### config.mk
export PLATFORM = asap7
export DESIGN_NAME = switch_debouncer
export DESIGN_NICKNAME = d
export VERILOG_FILES = /design/src/rtl/switch_debouncer_pkg.sv /design/src/rtl/switch_debouncer_debounce_channel.sv /design/src/rtl/switch_debouncer.sv
export SDC_FILE = /design/constraint.sdc
export NUM_CORES = 1
export LEC_CHECK = 0
export ABC_CLOCK_PERIOD_IN_PS = 310
export BUFFER_PORTS_ARGS = -buffer_cell BUFx2_ASAP7_75t_R
export CORE_UTILIZATION = 35
export CORNER = BC
export CTS_CLUSTER_DIAMETER = 40
export DETAILED_ROUTE_END_ITERATION = 10
export GPL_TIMING_DRIVEN = 0
export HOLD_SLACK_MARGIN = 3.0
export PLACE_DENSITY = 0.51
export SLEW_MARGIN = 30
export SYNTH_ARGS = -nofsm -noshare
export SYNTH_HDL_FRONTEND = slang
export SYNTH_SLANG_ARGS = --single-unit
### constraint.sdc
# times in ps, capacitances in fF
create_clock -name clk -period 310 [get_ports clk]
set_clock_uncertainty 15 [all_clocks]
set_input_delay 77.5 -clock clk [delete_from_list [all_inputs] [get_ports clk]]
set_output_delay 77.5 -clock clk [all_outputs]
set_load 2 [all_outputs]
### src/rtl/switch_debouncer_pkg.sv
// Board-level constants and helpers shared by the switch debouncer files.
`timescale 1ns/1ps
package switch_debouncer_pkg;

  localparam int CLK_HZ               = 100_000_000;
  localparam int DEFAULT_TICK_DIV     = CLK_HZ / 1000;
  localparam int DEFAULT_STABLE_TICKS = 10;
  localparam int DEFAULT_N_CH         = 5;

  // Counter width that stays at least one bit for degenerate parameter values.
  function automatic int clog2_min1(input int value);
    int w;
    w = $clog2(value);
    return (w < 1) ? 1 : w;
  endfunction

endpackage

### src/rtl/switch_debouncer_debounce_channel.sv
// One debounce channel: 2-FF synchroniser, stability counter, debounced level and edge strobes.
`timescale 1ns/1ps
module debounce_channel
  import switch_debouncer_pkg::*;
#(
  parameter int STABLE_TICKS = DEFAULT_STABLE_TICKS
) (
  input  logic clk,
  input  logic rst_n,
  input  logic i_tick,
  input  logic i_sw,
  output logic o_db,
  output logic o_rise,
  output logic o_fall
);

  localparam int                CW     = clog2_min1(STABLE_TICKS);
  localparam logic [CW-1:0]     C_LAST = CW'(STABLE_TICKS - 1);

  logic          r_s1;
  logic          r_s2;
  logic [CW-1:0] r_cnt;
  logic          r_db;
  logic          r_rise;
  logic          r_fall;

  always_ff @(posedge clk or negedge rst_n) begin
    if (!rst_n) begin
      r_s1   <= 1'b0;
      r_s2   <= 1'b0;
      r_cnt  <= '0;
      r_db   <= 1'b0;
      r_rise <= 1'b0;
      r_fall <= 1'b0;
    end else begin
      r_s1   <= i_sw;
      r_s2   <= r_s1;
      r_rise <= 1'b0;
      r_fall <= 1'b0;
      // Any sample matching the accepted level throws away the pending candidate.
      if (r_s2 == r_db) begin
        r_cnt <= '0;
      end else if (i_tick) begin
        if (r_cnt == C_LAST) begin
          r_db   <= r_s2;
          r_cnt  <= '0;
          r_rise <= r_s2;
          r_fall <= ~r_s2;
        end else begin
          r_cnt <= r_cnt + CW'(1);
        end
      end
    end
  end

  assign o_db   = r_db;
  assign o_rise = r_rise;
  assign o_fall = r_fall;

endmodule

### src/rtl/switch_debouncer.sv
// Multi-channel switch debouncer: one shared sample-tick prescaler feeding N_CH independent channels.
`timescale 1ns/1ps
module switch_debouncer
  import switch_debouncer_pkg::*;
#(
  parameter int N_CH         = DEFAULT_N_CH,
  parameter int TICK_DIV     = DEFAULT_TICK_DIV,
  parameter int STABLE_TICKS = DEFAULT_STABLE_TICKS
) (
  input  logic            clk,
  input  logic            rst_n,
  input  logic [N_CH-1:0] sw_in,
  output logic [N_CH-1:0] sw_db,
  output logic [N_CH-1:0] sw_rise,
  output logic [N_CH-1:0] sw_fall,
  output logic            tick
);

  localparam int            PW     = clog2_min1(TICK_DIV);
  localparam logic [PW-1:0] P_LAST = PW'(TICK_DIV - 1);

  logic [PW-1:0] r_presc;
  logic          r_tick;
  logic          w_presc_wrap;

  assign w_presc_wrap = (r_presc == P_LAST);

  // Tick is registered, so it is high in the cycle after the prescaler hits its last count.
  always_ff @(posedge clk or negedge rst_n) begin
    if (!rst_n) begin
      r_presc <= '0;
      r_tick  <= 1'b0;
    end else begin
      r_tick  <= w_presc_wrap;
      r_presc <= w_presc_wrap ? '0 : r_presc + PW'(1);
    end
  end

  assign tick = r_tick;

  for (genvar g = 0; g < N_CH; g++) begin : g_ch
    debounce_channel #(
      .STABLE_TICKS(STABLE_TICKS)
    ) u_ch (
      .clk    (clk),
      .rst_n  (rst_n),
      .i_tick (r_tick),
      .i_sw   (sw_in[g]),
      .o_db   (sw_db[g]),
      .o_rise (sw_rise[g]),
      .o_fall (sw_fall[g])
    );
  end

endmodule

==> results of run 1 <==
==> stage by stage <==
| step | area (um2) | power, mW | util, % |
|---|---|---|---|
| after floorplan | 46.48 | 0.2017 | - |
| after global placement | 50.48 | 0.2101 | 40.99 |
| after detailed placement | 50.48 | 0.2102 | 40.99 |
| after CTS | 52.52 | 0.4792 | 42.65 |
| after global routing | 53.10 | 0.4926 | 43.12 |
| final | 53.10 | 0.4765 | 43.12 |
==> cell usage after synthesis, types with 2 or more instances <==
cell         number
DFFASRHQNx1      63
INVx1            44
OA21x2           26
AND3x1           21
BUFx2            18
NOR2x1           17
XOR2x2           17
AND2x2           13
NAND2x1           9
OR4x1             7
AND4x1            6
AOI21x1           6
OR3x1             6
OAI21x1           5
AO21x1            4
OR3x2             4
OR2x2             3
OR5x1             3
XNOR2x2           2
==> kinds of logic after synthesis <==
kind of cell / after synthesis / synth area share, %
and+or+nand+nor: 92 / 19.59
buffers and inverters: 64 / 7.928
DFF: 63 / 54.56
AOI/OAI and AO/OA: 44 / 10.86
xor gates and xnor gates: 19 / 6.962
other: 1 / 0.09993
==> how the worst max path moves through the flow <==
stage | to | startpoint | slack (ps)
floorplan | r_presc[12]$_DFF_PN0_ | r_presc[0]$_DFF_PN0_ | 76
global placement | r_presc[14]$_DFF_PN0_ | r_presc[0]$_DFF_PN0_ | 70
detailed placement | r_presc[14]$_DFF_PN0_ | r_presc[0]$_DFF_PN0_ | 70
CTS | tick | tick$_DFF_PN0_ | 48
global route | tick | tick$_DFF_PN0_ | 42
finish | tick | tick$_DFF_PN0_ | 52
==> metal layers <==
metal / vias to the layer above / part of all wire [%]
M1: 1034 / -
M4: 24 / 3.4
M2: 1437 / 45
M3: 55 / 47
M5: 0 / 3.2
M6: 0 / 0
M7: - / 0
==> registers in the layout, summed over array words and instances (netlist names) <==
name              flops
g_ch.u_ch.o_db        5
g_ch.u_ch.o_fall      5
g_ch.u_ch.o_rise      5
g_ch.u_ch.r_cnt      20
g_ch.u_ch.r_s1        5
g_ch.u_ch.r_s2        5
r_presc              17
tick                  1
==> worst register-to-register path, stage delays in order, from the launching register on <==
cell	delay [ps]
DFFASRHQNx1	55
OR5x1	39
BUFx6f	17
OR5x1	33
BUFx3	18
OR3x2	27
XOR2x2	25
==> cell usage in the layout (no fill, tap or decap), types with 4 or more instances in the layout <==
cell	instances
AND2x2	13
AND3x1	21
AND4x1	6
AO21x1	4
AOI21x1	6
BUFx2	40
BUFx4	9
DFFASRHQNx1	63
INVx1	44
NAND2x1	9
NOR2x1	17
OA21x2	26
OAI21x1	5
OR3x1	6
OR3x2	4
OR4x1	7
TIEHIx1	63
XOR2x2	17
==> cell type report <==
| type | instances | area [um2] | share of cell area [%] |
|---|---|---|---|
| multi-input cells | 155 | 16.37 | 30.83 |
| tie cells | 63 | 2.756 | 5.189 |
| inverters | 44 | 1.925 | 3.624 |
| well taps | 82 | 2.391 | 4.503 |
| clock inverters | 3 | 0.2479 | 0.4668 |
| clock buffers | 13 | 1.793 | 3.377 |
| flip-flops and latches | 63 | 23.88 | 44.98 |
| repair buffers | 24 | 2.187 | 4.119 |
| plain buffers | 20 | 1.545 | 2.910 |
==> power groups by stage <==
stage / clock (mW) / sequential (mW) / combinational [mW]
6_report: 0.269 / 0.186 / 0.0221
3_5_place_dp: 0 / 0.191 / 0.0190
4_1_cts: 0.274 / 0.186 / 0.0190
2_1_floorplan: 0 / 0.191 / 0.0108
5_1_grt: 0.283 / 0.186 / 0.0239
3_3_place_gp: 0 / 0.191 / 0.0190
==> flow_summary.ini, run 1 <==
[global_route]
grt_max_degree = 64
use_m2_pct = 10.36
grt.overflow.total = 0
grt_pass1_vias = 2358
grt_pass1_wl_mm = 1.029
gr-usage-m4_pct = 1.559
grtUsagem3_pct = 8.322
gr-max-usage-layer = M2
grtUsageTotal_pct = 4.460

[yosys]
async_flop_share_pct = 100.0
synth_seq_cells = 63
syn_inst = 283
syn_avg_cell_area_um2 = 0.1547
yosysUniqueCellTypes = 28
synth_top_area_share_pct = 54.56
ys_warn_count = 1
synth_area_leaders = DFFASRHQNx1, XOR2x2, OA21x2, INVx1, AND3x1
yosysTopAreaCell = DFFASRHQNx1
ys.flop_type = DFFASRHQNx1
ys_seq_area_share_pct = 54.56
netlist_area_um2 = 43.77

[setup_path]
slowest_stage = DFFASRHQNx1
crit_cells = 4
path_buf_inv = 4
critPathCaptureType = output port
crit_chain = BUFx2 -> BUFx2 -> INVx1 -> BUFx2
cp-start-kind = flip-flop
cp.arrival_ps = 166
reg2reg_slack_ps = 66
path_class = reg2out
reg2reg_depth = 6
r2r_start = r_presc[0]$_DFF_PN0_
r2r-end = r_presc[14]$_DFF_PN0_
required_ps = 218
slowest_delay_ps = 39
crit_top_cell = BUFx2
crit_family = buffers and inverters
crit_fanout = 10

[floorplan]
start_util_pct = 35.54
die_h_um = 13.18
die_width_um = 13.18
core_area_um2 = 123.1
boundaryPins = 23
fp-row-count = 41
die_area_um2 = 173.8

[cts]
cts_tree = built
cts_sinks = 63
cts_root_buf = BUFx4
clk_latency_ps = 46
cts_buffers = 9
htreeDepth = 3
cts_buffer_depth = 2
cts.reportedPaths.clkPinSlew_ps = 17
cts_hold_buf = 0
cts_resized = 0
cts_setup_buffers = 0

[timing]
tightest_slew_ps = 68.88
fmax_mhz = 3871
holdWs_ps = 14.11
final_hold_viol_count = 0
rsz0062_at_grt = false
layout_min_cycle_time_ps = 258.4
slew_headroom_pct = 78.48
slew_violations = 0
post-route-period-util_pct = 83.34
setup_violations = 0
fin_ws_ps = 51.64
setup_tns_ps = 0

[power]
seq_power_share_pct = 39.0
clockPowerShare_pct = 56.4
power_density_nw_per_um2 = 8974
p_leak_nw = 25.53
power.switching_uw = 132.9
ir_drop_mv = 4.300
p_int_uw = 343.6
swShare_pct = 27.89
power_frac_comb_pct = 4.6

[place]
dpl.cell_count = 449
gp_congestion = 0.4900
hpwl_um = 402
port-buffer-count = 22
place_ws_ps = 69.78

[drt]
postRouteAntennaNets = 0
wl_m3_um = 277
drt_first_pass_iters = 2
totalWireLength_um = 585
dr_wl_m4_um = 20
wl_m2_um = 266
vias = 2550
drt_iter0_drc = 50
viasPerCell = 5.460
wl_per_cell_um = 1.253
drc = 0

[status]
run_status = finished clean

[layout]
layout-drive-gt1-share_pct = 33.25
instances_no_fill = 467
areaGrowthSynthToFinish_pct = 21.32
antenna_cells = 0
fillers = 671
nets = 387

[worst_hold_path]
whs_path_depth = 1
hp-start = sw_in[3]
whs_endpoint = g_ch[3].u_ch.r_s1$_DFF_PN0_
hold_path.class = in2reg

[flow_run]
drv_cap = 0
(Power assumes the default switching activity.)
==> run 2, diff against run 1 <==
--- a/config.mk
+++ b/config.mk
@@ -5,7 +5,7 @@
 export SDC_FILE = /design/constraint.sdc
 export NUM_CORES = 1
 export LEC_CHECK = 0
-export ABC_CLOCK_PERIOD_IN_PS = 310
+export ABC_CLOCK_PERIOD_IN_PS = 249
 export BUFFER_PORTS_ARGS = -buffer_cell BUFx2_ASAP7_75t_R
 export CORE_UTILIZATION = 35
 export CORNER = BC
==> constraint.sdc (replaced) <==
# times in ps, capacitances in fF
create_clock -name clk -period 249 [get_ports clk]
set_clock_uncertainty 15 [all_clocks]
set_input_delay 62.25 -clock clk [delete_from_list [all_inputs] [get_ports clk]]
set_output_delay 62.25 -clock clk [all_outputs]
set_load 2 [all_outputs]
==> run 2 against run 1 <==
  * Register-to-register slack got worse by 58 ps
  * Core utilization increased by 0.38 points
  * Highest routed layer unchanged
  * Sequential power increased by 24%
  * Critical path type is now reg2reg
  * Non-clock buffer count increased by 6
  * Setup slack got worse by 44 ps
  * Critical endpoint is now r_presc[14]$_DFF_PN0_
  * Sequential cell count unchanged
  * Via count increased by 1.5%
  * Critical path depth increased by 2
  * Power increased by 25%
  * Global-route usage about the same
  * Combinational power increased by 32%
  * Largest power group unchanged
==> flow_summary.ini, run 2 (synthesis gave the netlist of run 1 again) <==
[status]
run_status = finished clean

[drt]
wl_m2_um = 263
wl_m3_um = 274
wl_per_cell_um = 1.224
drt_iter0_drc = 56
dr_wl_m4_um = 21
drc = 0
viasPerCell = 5.469
totalWireLength_um = 579
vias = 2587
drt_first_pass_iters = 2
postRouteAntennaNets = 0

[setup_path]
path_class = reg2reg
crit_fanout = 10
required_ps = 266
r2r_start = r_presc[0]$_DFF_PN0_
setup.worst_path.start = r_presc[0]$_DFF_PN0_
critPathCaptureType = flip-flop
cp.arrival_ps = 258
cp-start-kind = flip-flop

[floorplan]
start_util_pct = 35.54
core_area_um2 = 123.1
fp-row-count = 41
boundaryPins = 23
die_width_um = 13.18
die_h_um = 13.18
die_area_um2 = 173.8

[place]
gp_congestion = 0.4900
port-buffer-count = 22
place_ws_ps = 8.776
hpwl_um = 402
place_area_um2 = 50.48

[layout]
final_cell_mix = DFFASRHQNx1, TIEHIx1, INVx1, BUFx2, OA21x2
areaGrowthSynthToFinish_pct = 22.39
largestRegisters = g_ch.u_ch.r_cnt (20), r_presc (17)
layout-drive-gt1-share_pct = 34.27
stdcell_area_um2 = 53.57
antenna_cells = 0
regMostFlops = g_ch.u_ch.r_cnt
largest_reg_flops = 20
nets = 393

[power]
power_frac_comb_pct = 4.9
seq_power_share_pct = 38.9
p_leak_nw = 25.85
clockPowerShare_pct = 56.2
power.switching_uw = 165.6
swShare_pct = 27.85
ir_drop_mv = 5.353
p_int_uw = 429.1
power_density_nw_per_um2 = 11100

[global_route]
grt_pass1_wl_mm = 1.041
grtUsageTotal_pct = 4.496
grt_pass1_vias = 2386
grt.overflow.total = 0
grt_max_degree = 64

[timing]
setup_tns_ps = 0
final_hold_viol_count = 0
fin_ws_ps = 8.127
setup_violations = 0
rsz0062_at_grt = false
post-route-period-util_pct = 96.74
fmax_mhz = 4152
layout_min_cycle_time_ps = 240.9
slew_violations = 0
slew_headroom_pct = 78.61
tightest_slew_ps = 68.45

[cts]
cts.reportedPaths.clkPinSlew_ps = 16
cts_root_buf = BUFx4
cts_sinks = 63
clk_latency_ps = 46
cts_buffer_depth = 2
cts_buffers = 9
htreeDepth = 3
cts_resized = 0
cts_tree = built

[flow_run]
drv_cap = 0

[worst_hold_path]
hold_path.class = in2async
[run 2: cell types whose count changed in the layout (fill, tap and decap cells not counted)]
| cell | delta |
|---|---|
| BUFx2 | +4 |
| BUFx3 | +2 |
[run 2: stage by stage]
step | util (%) | instances | power (mW) | hold slack, ps
5_1_grt | 43.50 | 473 | 0.6150 | 7.935
3_5_place_dp | 40.99 | 449 | 0.2617 | 16.28
2_1_floorplan | - | 345 | 0.2511 | 15.83
6_report | 43.50 | 473 | 0.5947 | 8.608
4_1_cts | 42.94 | 470 | 0.5984 | 9.278
3_3_place_gp | 40.99 | 449 | 0.2616 | 15.97
[run 2: routing by layer]
metal  share of wire (%)  vias to the layer above  track usage (%)
M1                     -                     1046                -
M2                    45                     1460            10.49
M3                    47                       59            8.391
M4                   3.6                       22            1.537
M5                   3.1                        0            1.851
M6                     0                        0                0
M7                     0                        -                0
[run 2: timing repair]
item	CTS	global route
hold buffers	5	0
endpoints found under the hold margin	5	0
setup buffers	0	2
endpoints found under the setup margin	0	3
[run 2: critical path, stage by stage, from the launching register on]
cell and delay (ps):
DFFASRHQNx1 53, OR5x1 38, BUFx6f 17, OR5x1 32, BUFx3 18, OR3x2 27, XOR2x2 25
[run 2: final timing paths]
kind / slack, ps / endpoint / cells past startpoint
max: 8 / r_presc[14]$_DFF_PN0_ / 6
min: 9 / g_ch[4].u_ch.o_db$_DFFE_PN0P_ / 1
max reg2reg: 8 / r_presc[14]$_DFF_PN0_ / 6
min reg2reg: 16 / g_ch[0].u_ch.r_s2$_DFF_PN0_ / 1
max in group asynchronous: 143 / g_ch[2].u_ch.r_s2$_DFF_PN0_ / 3
min in group clk: 11 / g_ch[3].u_ch.r_s1$_DFF_PN0_ / 2
[run 2: area by class of cell]
class | count | area (um2)
fill | 674 | 69.58
sequential | 63 | 23.88
multi-input combinational | 155 | 16.37
tie | 63 | 2.756
timing repair buffer | 31 | 2.726
tap | 82 | 2.391
inverter | 44 | 1.925
clock buffer | 13 | 1.793
buffer | 19 | 1.473
clock inverter | 3 | 0.2479
[run 2: power by group through the flow]
stage / clock, mW / sequential, mW / combinational [mW]
after CTS: 0.341 / 0.232 / 0.0254
after global placement: 0 / 0.238 / 0.0237
after floorplan: 0 / 0.238 / 0.0135
after global routing: 0.352 / 0.231 / 0.0315
after detailed placement: 0 / 0.238 / 0.0237
final: 0.334 / 0.231 / 0.0291
==> run 3, diff against run 2 <==
--- a/config.mk
+++ b/config.mk
@@ -5,7 +5,7 @@
 export SDC_FILE = /design/constraint.sdc
 export NUM_CORES = 1
 export LEC_CHECK = 0
-export ABC_CLOCK_PERIOD_IN_PS = 249
+export ABC_CLOCK_PERIOD_IN_PS = 260
 export BUFFER_PORTS_ARGS = -buffer_cell BUFx2_ASAP7_75t_R
 export CORE_UTILIZATION = 35
 export CORNER = BC
==> constraint.sdc (replaced) <==
# times in ps, capacitances in fF
create_clock -name clk -period 260 [get_ports clk]
set_clock_uncertainty 15 [all_clocks]
set_input_delay 65 -clock clk [delete_from_list [all_inputs] [get_ports clk]]
set_output_delay 65 -clock clk [all_outputs]
set_load 2 [all_outputs]
==> run 3 against run 2 <==
  * First-iteration DRC count is 7.1% lower
  * Setup slack better by 6.1 ps
  * Global-route usage stayed put
  * Power is 4.2% lower
  * Core utilization is 0.083 points lower
  * Clock power is 4% lower
  * Critical path depth is 2 lower
  * Die area stayed put
  * Via count is 1.0% lower
  * Largest cell class unchanged
  * Largest power group unchanged
  * Highest routed layer unchanged
==> flow_summary.ini, run 3 (synthesis gave the netlist of run 1 again) <==
[status]
run_status = finished clean

[layout]
multi_input_area_um2 = 16.37
fillers = 669
regArea_um2 = 23.88
regMostFlops = g_ch.u_ch.r_cnt
utilization_pct = 43.42
stdcell_area_um2 = 53.46
instances_no_fill = 472
largest_reg_flops = 20
areaGrowthSynthToFinish_pct = 22.15
final_cell_mix = DFFASRHQNx1, TIEHIx1, BUFx2, INVx1, OA21x2
largestRegisters = g_ch.u_ch.r_cnt (20), r_presc (17)
layout-drive-gt1-share_pct = 34.10
antenna_cells = 0
nets = 392

[place]
gp_congestion = 0.4900
port-buffer-count = 22
hpwl_um = 402
dpl.cell_count = 449
place_area_um2 = 50.48

[setup_path]
cp.arrival_ps = 166
path_class = reg2out
cp-start-kind = flip-flop
critPathCaptureType = output port
reg2reg_depth = 6
crit_fanout = 10
required_ps = 180

[timing]
layout_min_cycle_time_ps = 245.8
holdWs_ps = 11.34
setup_tns_ps = 0
slew_headroom_pct = 78.61
setup_violations = 0
fmax_mhz = 4068
final_hold_viol_count = 0
post-route-period-util_pct = 94.54
slew_violations = 0
rsz0062_at_grt = false
tightest_slew_ps = 68.45

[floorplan]
die_h_um = 13.18
boundaryPins = 23
die_width_um = 13.18
fp-row-count = 41
start_util_pct = 35.54
core_area_um2 = 123.1
die_area_um2 = 173.8

[worst_hold_path]
hold_path.class = in2async

[drt]
totalWireLength_um = 585
wl_per_cell_um = 1.239
drt_iter0_drc = 52
vias = 2561
viasPerCell = 5.426
drt_first_pass_iters = 2
drc = 0
postRouteAntennaNets = 0

[cts]
cts_sinks = 63
cts_buffers = 9
htreeDepth = 3
cts.reportedPaths.clkPinSlew_ps = 16
cts_root_buf = BUFx4
clk_latency_ps = 46
cts_tree = built
cts_resized = 0
cts_buffer_depth = 2

[power]
p_leak_nw = 25.75
ir_drop_mv = 5.135
power_density_nw_per_um2 = 10650

[global_route]
grt_max_degree = 64
grt_pass1_wl_mm = 1.041
grt.overflow.total = 0
grt_pass1_vias = 2386
grtUsageTotal_pct = 4.496

[flow_run]
drv_cap = 0
run 3: through the flow:
| stage | setup WS, ps | power [mW] |
|---|---|---|
| after global placement | 20.16 | 0.2506 |
| after floorplan | 26.42 | 0.2405 |
| after detailed placement | 19.78 | 0.2506 |
| after global routing | 4.342 | 0.5890 |
| after CTS | 10.98 | 0.5730 |
| final | 14.20 | 0.5695 |
run 3: area by class of cell:
cell class | instances | area share, %
plain buffers | 20 | 2.891
clock buffers | 13 | 3.354
clock inverters | 3 | 0.4636
inverters | 44 | 3.600
multi-input cells | 155 | 30.62
flip-flops and latches | 63 | 44.67
well taps | 82 | 4.472
tie cells | 63 | 5.154
repair buffers | 29 | 4.772
run 3: worst paths after layout:
kind / startpoint / end / slack [ps]
hold / removal: rst_n / g_ch[4].u_ch.o_db$_DFFE_PN0P_ / 11
setup / recovery: tick$_DFF_PN0_ / tick / 14
setup reg to reg: r_presc[0]$_DFF_PN0_ / r_presc[14]$_DFF_PN0_ / 16
min in group clk: sw_in[1] / g_ch[1].u_ch.r_s1$_DFF_PN0_ / 13
hold reg to reg: g_ch[0].u_ch.r_s1$_DFF_PN0_ / g_ch[0].u_ch.r_s2$_DFF_PN0_ / 16
max in group asynchronous: rst_n / g_ch[2].u_ch.r_s2$_DFF_PN0_ / 152
run 3: critical path, cell delays in order, from the launching register on:
cell and delay [ps]:
DFFASRHQNx1 39, BUFx2 24, BUFx2 30, INVx1 10, BUFx2 16
run 3: power breakdown:
part	total (mW)	switching, mW	internal, mW
registers	0.222	0.00252	0.219
logic	0.0279	0.0195	0.00842
clock network	0.320	0.137	0.183
run 3: repair_timing:
item | CTS | global route
setup buffers | 0 | 0
endpoints found under the hold margin | 5 | 0
hold buffers | 5 | 0
run 3: metal layers:
layer / track usage [%] / routed length (um) / up-vias / share of wire (%)
M3: 8.391 / 278 / 55 / 48
M5: 1.851 / 18 / 0 / 3.1
M1: - / - / 1044 / -
M6: 0 / 0 / 0 / 0
M2: 10.49 / 267 / 1440 / 46
M7: 0 / 0 / - / 0
M4: 1.537 / 20 / 22 / 3.4
